===== config.mk =====
export PLATFORM = ihp-sg13g2
export DESIGN_NAME = dec_lcd_writer
export DESIGN_NICKNAME = d
export VERILOG_FILES = /design/src/rtl/dec_lcd_writer.sv
export SDC_FILE = /design/constraint.sdc
export NUM_CORES = 1
export LEC_CHECK = 0
export BUFFER_PORTS_ARGS = -buffer_cell sg13g2_buf_2
export CORE_MARGIN = 24
export CORE_UTILIZATION = 45
export DETAILED_ROUTE_END_ITERATION = 6
export GPL_ROUTABILITY_DRIVEN = 0
export PLACE_DENSITY = 0.69
export SYNTH_ARGS = -nofsm -noshare
export SYNTH_HDL_FRONTEND = slang
export SYNTH_SLANG_ARGS = --single-unit

===== constraint.sdc =====
create_clock -name iCLK -period 3.8 [get_ports iCLK]
set_clock_uncertainty 0.1 [all_clocks]
set_input_delay 0.76 -clock iCLK [delete_from_list [all_inputs] [get_ports iCLK]]
set_output_delay 0.76 -clock iCLK [all_outputs]
set_load 0.05 [all_outputs]

===== src/rtl/dec_lcd_writer.sv =====
// Writes a signed 1.7-digit decimal value as one 10-character line to an
// HD44780-style LCD in 8-bit write-only mode.
module dec_lcd_writer #(
  parameter logic [15:0] SETUP_CYCLES = 16'd2,
  parameter logic [15:0] EN_CYCLES    = 16'd12,
  parameter logic [15:0] GAP_CYCLES   = 16'd2000,
  parameter logic [6:0]  LINE_ADDR    = 7'h40
) (
  input  logic       iCLK,
  input  logic       iRST_N,
  input  logic       start_i,
  input  logic       sign_i,
  input  logic [3:0] int_i,
  input  logic [3:0] z0,
  input  logic [3:0] z1,
  input  logic [3:0] z2,
  input  logic [3:0] z3,
  input  logic [3:0] z4,
  input  logic [3:0] z5,
  input  logic [3:0] z6,
  output logic       busy_o,
  output logic       done_o,
  output logic [7:0] lcd_data_o,
  output logic       lcd_rs_o,
  output logic       lcd_rw_o,
  output logic       lcd_en_o
);

  typedef enum logic [1:0] {
    IDLE,
    SETUP,
    ENH,
    GAP
  } state_t;

  localparam logic [3:0] LAST_IDX = 4'd10;

  state_t           state_q, state_d;
  logic [15:0]      cnt_q, cnt_d;
  logic [3:0]       idx_q, idx_d;
  logic             sign_q, sign_d;
  logic [3:0]       int_q, int_d;
  logic [6:0][3:0]  frac_q, frac_d;
  logic             busy_q, busy_d;
  logic             done_q, done_d;
  logic [7:0]       data_q, data_d;
  logic             rs_q, rs_d;
  logic             en_q, en_d;

  function automatic logic [7:0] digit_char(input logic [3:0] d);
    return (d <= 4'd9) ? {4'h3, d} : 8'h23;
  endfunction

  // Byte for a given transfer slot: address command, sign, integer, point, fraction.
  function automatic logic [7:0] slot_char(
    input logic            [3:0] idx,
    input logic                  sgn,
    input logic            [3:0] ival,
    input logic [6:0][3:0]       frac
  );
    logic [7:0] c;
    case (idx)
      4'd0:    c = {1'b1, LINE_ADDR};
      4'd1:    c = sgn ? 8'h2D : 8'h2B;
      4'd2:    c = digit_char(ival);
      4'd3:    c = 8'h2E;
      4'd4:    c = digit_char(frac[0]);
      4'd5:    c = digit_char(frac[1]);
      4'd6:    c = digit_char(frac[2]);
      4'd7:    c = digit_char(frac[3]);
      4'd8:    c = digit_char(frac[4]);
      4'd9:    c = digit_char(frac[5]);
      default: c = digit_char(frac[6]);
    endcase
    return c;
  endfunction

  always_comb begin
    state_d = state_q;
    cnt_d   = cnt_q + 16'd1;
    idx_d   = idx_q;
    sign_d  = sign_q;
    int_d   = int_q;
    frac_d  = frac_q;
    busy_d  = busy_q;
    done_d  = 1'b0;
    data_d  = data_q;
    rs_d    = rs_q;
    en_d    = en_q;

    case (state_q)
      IDLE: begin
        cnt_d = '0;
        if (start_i) begin
          state_d = SETUP;
          idx_d   = '0;
          sign_d  = sign_i;
          int_d   = int_i;
          frac_d  = {z6, z5, z4, z3, z2, z1, z0};
          busy_d  = 1'b1;
          data_d  = {1'b1, LINE_ADDR};
          rs_d    = 1'b0;
        end
      end
      SETUP: begin
        if (cnt_q == SETUP_CYCLES - 16'd1) begin
          state_d = ENH;
          cnt_d   = '0;
          en_d    = 1'b1;
        end
      end
      ENH: begin
        if (cnt_q == EN_CYCLES - 16'd1) begin
          state_d = GAP;
          cnt_d   = '0;
          en_d    = 1'b0;
        end
      end
      GAP: begin
        if (cnt_q == GAP_CYCLES - 16'd1) begin
          cnt_d = '0;
          if (idx_q == LAST_IDX) begin
            state_d = IDLE;
            busy_d  = 1'b0;
            done_d  = 1'b1;
          end else begin
            state_d = SETUP;
            idx_d   = idx_q + 4'd1;
            data_d  = slot_char(idx_q + 4'd1, sign_q, int_q, frac_q);
            rs_d    = 1'b1;
          end
        end
      end
      default: begin
        state_d = IDLE;
        cnt_d   = '0;
      end
    endcase
  end

  always_ff @(posedge iCLK) begin
    if (!iRST_N) begin
      state_q <= IDLE;
      cnt_q   <= '0;
      idx_q   <= '0;
      sign_q  <= 1'b0;
      int_q   <= '0;
      frac_q  <= '0;
      busy_q  <= 1'b0;
      done_q  <= 1'b0;
      data_q  <= 8'h00;
      rs_q    <= 1'b0;
      en_q    <= 1'b0;
    end else begin
      state_q <= state_d;
      cnt_q   <= cnt_d;
      idx_q   <= idx_d;
      sign_q  <= sign_d;
      int_q   <= int_d;
      frac_q  <= frac_d;
      busy_q  <= busy_d;
      done_q  <= done_d;
      data_q  <= data_d;
      rs_q    <= rs_d;
      en_q    <= en_d;
    end
  end

  assign busy_o     = busy_q;
  assign done_o     = done_q;
  assign lcd_data_o = data_q;
  assign lcd_rs_o   = rs_q;
  assign lcd_rw_o   = 1'b0;
  assign lcd_en_o   = en_q;

endmodule


==> key figures, run 1 <==
Run status
  • Status: finished with violations
  • Failing checks: max-fanout violations

Final layout
  • # diodes: 0
  • Final net count: 564
  • Fin area: 8029 µm²
  • Syn-to-layout area delta: 18.95%
  • Final Util: 55.98%
  • Layout cell share with drive strength beyond 1: 12.96%

Yosys
  • Leading area contributor after synthesis: dfrbpq_1
  • Cell variety after synth: 34
  • Count leader, synth: dfrbpq_1
  • Synth Flop Type: dfrbpq_1
  • Post-synth top area share: 47.91%
  • Most frequent cells after synthesis: dfrbpq_1 (66), and2_1 (42), nor2_1 (35), mux2_1 (34), nand3_1 (24)
  • Syn avg cell area: 16.92 µm²
  • Ranking of synthesized cells by area: dfrbpq_1 (48%), mux2_1 (9.1%), and2_1 (5.6%), nor2_1 (3.8%), nand3_1 (3.2%)
  • Post-synthesis cell count: 399
  • Seq/Total Area, Yosys: 47.91%
  • Synthesized cell area: 6750 µm²
  • Ys Warns: 1
  • FF+latch count, synth: 66

CTS
  • Clk sinks: 66
  • CTS Buf Count: 17
  • Clk slew on worst S/H paths: 30 ps
  • Hold-fix buffers, CTS: 0
  • Post-CTS setup buffer count: 0
  • Clk buf depth: 2
  • Later-pin clock latency in the skew report: 330 ps
  • CTS H-tree lvls: 4
  • CTS tree: done
  • Root buf cell: buf_4
  • Post-cts sizing count: 0

Pwr
  • Pwr dens: 204.4 nW/µm²
  • Peak VDD IR: 3.121 mV
  • Leakage: 426.8 nW

Route
  • Drt pass-1 iters: 4
  • Vias per inst: 5.511
  • DR iter-0 viols: 135
  • Vias: 2976
  • Drt drc: 0
  • Metal4 WL: 238 µm
  • Post-route Metal2 wirelength: 6303 µm
  • Post-DR wirelength/cell: 22.24 µm
  • Post-route ant nets: 0
  • Final WL: 12010 µm
  • DR WL Metal3: 5468 µm

Critical path
  • Worst path required time: 3920 ps
  • Reg2reg start: cnt_q[3]
  • CP Max Fanout: 8
  • Worst R2R Setup Slack: 2130 ps
  • R2r endpoint: lcd_data_o[2]
  • R2R depth: 5
  • Kind of critical path: in -> reg
  • Setup crit start kind: primary input
  • CP arrival: 1870 ps
  • Setup crit end kind: register

Worst hold path
  • Hold/Removal Path Class: reg -> reg
  • Hold path depth: 2
  • Hold Path Sink: lcd_data_o[4]
  • Hold path startpoint: lcd_data_o[4]

STA
  • Max-fanout violation count: 1
  • Peak Freq: 570.0 MHz
  • Worst Tran Pin Value: 483.2 ps
  • WHS: 189.9 ps
  • Final worst path period need: 1754 ps
  • Slew Viols, Final: 0
  • Final hold vios: 0
  • Setup TNS: 0 ps
  • Crit share post-route: 46.17%
  • RSZ-0062 raised after global routing: no
  • Slew margin rel.: 80.73%
  • # setup viols final: 0

Place
  • DP Area: 7561 µm²
  • Port buffer count: 47
  • DP HPWL: 9617 µm

Floorplan
  • Die Area: 29060 µm²
  • CORE AREA: 14340 µm²
  • Chip width: 170.5 µm
  • # Taps: 0
  • Initial cell density of the core: 47.06%
  • Top-Level Pins: 49
  • Num rows: 31
  • Die H: 170.5 µm

Global route
  • Vias in the first global route: 3135
  • Pin count of the biggest net entering global routing: 17
  • First-pass GRT wire length: 19270 µm
  • Tot GR Track Use: 5.905%
  • Initial antenna violation count: 0
  • Gr ovfl total: 0

Flow run
  • Max cap viols: 0
## final cells by class
cell class	instances	area, µm²
Timing Repair Buffer	70	593.3
Clock inverter	14	76.20
Multi-Input combinational cell	294	3182
Inverter	12	65.32
Fill cell	834	6314
Tie cell	67	486.3
Sequential cell	66	3233
Clock buffer	17	391.9
## flip-flops by register name (all words and copies together), names as in the netlist
signal / cells
busy_o: 1
cnt_q: 16
done_o: 1
frac_q: 28
idx_q: 4
int_q: 4
lcd_data_o: 7
lcd_en_o: 1
lcd_rs_o: 1
sign_q: 1
state_q: 2
## power breakdown
group          switching (W)  internal, W
combinational      0.0000564    0.0000613
clock               0.000201     0.000328
sequential         0.0000182     0.000976
total               0.000275      0.00136
## through the flow
| step | power (W) | instances | setup slack [ps] |
|---|---|---|---|
| 6_report | 0.001641 | 540 | 2046 |
| 4_1_cts | 0.001655 | 540 | 2034 |
| 5_1_grt | 0.001703 | 540 | 1967 |
| 3_3_place_gp | 0.001119 | 509 | 1714 |
| 2_1_floorplan | 0.001088 | 464 | 2266 |
| 3_5_place_dp | 0.001122 | 509 | 1672 |
## worst max-delay path, cell delays in order
cell and delay (ps):
buf_2 70, nand2_1 100, buf_1 190, buf_1 210, buf_1 260, mux2_1 210, and2_1 80
## placed cells by master, fill, tap and decap left out, drive strengths merged, types with 5 or more instances in the layout
cell	instances
a21o	7
a21oi	13
a221oi	5
a22oi	9
and2	42
and4	8
buf	87
dfrbpq	66
inv	26
mux2	34
nand2	14
nand2b	13
nand3	24
nand4	14
nor2	36
nor2b	13
nor3	11
o21ai	22
tiehi	66
xnor2	6
xor2	9
## metal layers
layer | up-vias | track usage (%) | part of all wire, %
Metal4 | 0 | 0 | 2.0
Metal2 | 1281 | 14.29 | 52
Metal5 | - | 0 | 0
Metal1 | 1643 | - | -
Metal3 | 52 | 9.794 | 46
## cells by family (layout without fill, tap and decap cells)
family	after synthesis	in the layout	share of synthesized area (%)
AND/OR/NAND/NOR	189	189	26.16
flip-flops	66	66	47.91
AO/OA/AOI/OAI	56	56	8.624
buffers and inverters	37	113	4.731
multiplexers	34	34	9.140
XOR/XNOR	15	15	3.226
other	2	67	0.2151
## worst max path at each step
stage                     slack (ps)  cells after the start  startpoint          to
after CTS                       2030                      7     start_i  frac_q[13]
final                           2050                      7     start_i  frac_q[13]
after global placement          1710                      7     start_i  frac_q[14]
after floorplan                 2270                      4      iRST_N    idx_q[3]
after global routing            1970                      7     start_i  frac_q[13]
after detailed placement        1670                      7     start_i  frac_q[13]
No activity file was read; power rests on OpenSTA's default activity.
==> run 2, diff against run 1 <==
PLACE_DENSITY = 0.72   (was 0.69)
clock period = 1.43 ns   (was 3.8 ns; I/O delays follow)
==> run 2 against run 1 <==
The flow still finishes with violations (max-fanout violations). Sequential power grew to 2.7 times the previous value. Final area grew 2.4%. Setup slack got worse by 1900 ps. Global-route usage increased by 0.30 points. First-iteration DRC count grew 13%. Routed wire length is 5.2% higher. Core utilization grew 1.4 points. Non-clock buffer count increased by 19. Critical endpoint is now busy_o. Largest power group unchanged.
==> key figures, run 2 (same netlist as run 1, synthesis figures left out) <==
Run status
  • Status: finished with violations (unchanged)
  • Failing checks: max-fanout violations (unchanged)

CTS
  • Clk buf depth: 2 (unchanged)
  • Later-pin clock latency in the skew report: 330 ps (about the same)
  • Root buf cell: buf_4 (unchanged)
  • Clk slew on worst S/H paths: 30 ps (about the same)
  • CTS Buf Count: 17 (unchanged)
  • CTS tree: done (unchanged)
  • Hold-fix buffers, CTS: 0 (unchanged)
  • CTS H-tree lvls: 4 (unchanged)
  • Clk sinks: 66 (unchanged)

Final layout
  • Most common cell after layout, fill and taps aside: tiehi
  • Commonest cells after routing, fill and taps aside: tiehi (66), dfrbpq_1 (65), buf_2 (53) (was dfrbpq_1 (66), tiehi (66), buf_2 (47))
  • Syn-to-layout area delta: 21.85% (was 18.95%)
  • Final net count: 583 (was 564)
  • # diodes: 0 (unchanged)
  • Layout cell share with drive strength beyond 1: 15.03% (was 12.96%)
  • Biggest register: frac_q (unchanged)
  • Max reg flops: 28 (unchanged)

Floorplan
  • Num rows: 31 (unchanged)
  • Die H: 170.5 µm (unchanged)
  • Initial cell density of the core: 47.06% (unchanged)
  • Die Area: 29060 µm² (unchanged)
  • Top-Level Pins: 49 (unchanged)
  • Chip width: 170.5 µm (unchanged)
  • CORE AREA: 14340 µm² (unchanged)
  • # Taps: 0 (unchanged)

Global route
  • Initial antenna violation count: 0 (unchanged)
  • Tot GR Track Use: 6.206% (was 5.905%)
  • Gr ovfl total: 0 (unchanged)
  • Vias in the first global route: 3240 (was 3135)
  • First-pass GRT wire length: 20310 µm (was 19270 µm)
  • Pin count of the biggest net entering global routing: 17 (unchanged)

STA
  • Fin worst setup slack: 110.0 ps (was 2046 ps)
  • Peak Freq: 757.6 MHz
  • Slew Viols, Final: 0 (unchanged)
  • Final worst path period need: 1320 ps
  • Crit share post-route: 92.31%
  • Setup TNS: 0 ps (unchanged)
  • Slew margin rel.: 89.12% (was 80.73%)
  • # setup viols final: 0 (unchanged)
  • Max-fanout violation count: 1 (unchanged)
  • RSZ-0062 raised after global routing: no (unchanged)
  • Final hold vios: 0 (unchanged)
  • Worst Tran Pin Value: 272.7 ps (was 483.2 ps)

Place
  • Port buffer count: 47 (unchanged)
  • Place WS: 37.75 ps (was 1672 ps)
  • DP HPWL: 10150 µm (was 9617 µm)

Worst hold path
  • Hold path depth: 2 (unchanged)
  • Hold/Removal Path Class: in -> reg (was reg -> reg)
  • Hold Path Sink: lcd_data_o[6] (was lcd_data_o[4])
  • Hold path startpoint: iRST_N (was lcd_data_o[4])

Critical path
  • CP arrival: 1430 ps (was 1870 ps)
  • Setup crit start kind: register (was primary input)
  • Worst path required time: 1540 ps (was 3920 ps)
  • R2r endpoint: busy_o (was lcd_data_o[2])
  • CP Max Fanout: 5 (was 8)
  • R2R depth: 6 (was 5)
  • Setup crit end kind: register (unchanged)
  • Kind of critical path: reg -> reg (was in -> reg)
  • Reg2reg start: cnt_q[12] (was cnt_q[3])
  • Worst R2R Setup Slack: 110 ps (was 2130 ps)

Route
  • Drt pass-1 iters: 4 (unchanged)
  • Drt drc: 0 (unchanged)
  • Vias: 3105 (was 2976)
  • Final WL: 12640 µm (was 12010 µm)
  • Post-DR wirelength/cell: 22.60 µm (was 22.24 µm)
  • Vias per inst: 5.555 (was 5.511)
  • Post-route ant nets: 0 (unchanged)
  • DR iter-0 viols: 152 (was 135)

Pwr
  • Pwr dens: 531.3 nW/µm² (was 204.4 nW/µm²)
  • Leakage: 423.1 nW (was 426.8 nW)
  • Peak VDD IR: 5.511 mV (was 3.121 mV)

Flow run
  • Max cap viols: 0 (unchanged)
[run 2: metrics by stage]
| step | instance area [µm²] | hold WS [ps] | std cells | total power (W) | util (%) |
|---|---|---|---|---|---|
| floorplan | 7221 | 191.3 | 464 | 0.002890 | - |
| detailed placement | 7706 | 184.3 | 525 | 0.002989 | 53.73 |
| CTS | 8174 | 61.10 | 556 | 0.004411 | 56.99 |
| finish | 8225 | 72.37 | 559 | 0.004370 | 57.34 |
| global placement | 7706 | 181.8 | 525 | 0.002983 | 53.73 |
| global route | 8225 | 51.88 | 559 | 0.004539 | 57.34 |
[run 2: worst max-delay path: stages (launching register included)]
cell and delay (ps):
dfrbpq_1 220, nor4_2 180, and3_1 180, buf_1 110
nand4_1 180, o21ai_1 140, a21oi_1 80
[run 2: final cells by class]
cell class | count | area [µm²]
fill | 779 | 6118
sequential | 66 | 3235
multi-input combinational | 294 | 3192
timing repair buffer | 89 | 778.4
tie | 67 | 486.3
clock buffer | 17 | 391.9
clock inverter | 14 | 76.20
inverter | 12 | 65.32
[run 2: worst max path at each step]
stage | from | end | cells after the start
6_report | cnt_q[12] | busy_o | 6
5_1_grt | cnt_q[9] | busy_o | 6
4_1_cts | cnt_q[12] | idx_q[3] | 6
3_5_place_dp | cnt_q[12] | idx_q[3] | 6
2_1_floorplan | cnt_q[1] | lcd_data_o[2] | 8
3_3_place_gp | cnt_q[2] | lcd_data_o[2] | 6
[run 2: timing repair]
item                       CTS  global route
gates resized for setup      0             5
setup endpoints to repair    0            15
setup buffers                0             3
[run 2: metal layers]
layer / vias up / track usage [%] / part of all wire [%] / wire length [µm]
Metal4: 5 / 0 / 2.8 / 351
Metal1: 1678 / - / - / -
Metal3: 85 / 10.11 / 44 / 5605
Metal2: 1337 / 15.25 / 53 / 6659
Metal5: - / 0 / 0.15 / 19
[run 2: power by group]
part / total (W) / switching [W] / internal (W)
Clock: 0.00140 / 0.000532 / 0.000871
Sequential: 0.00264 / 0.0000495 / 0.00259
Combinational: 0.000324 / 0.000153 / 0.000171
Total: 0.00437 / 0.000734 / 0.00364
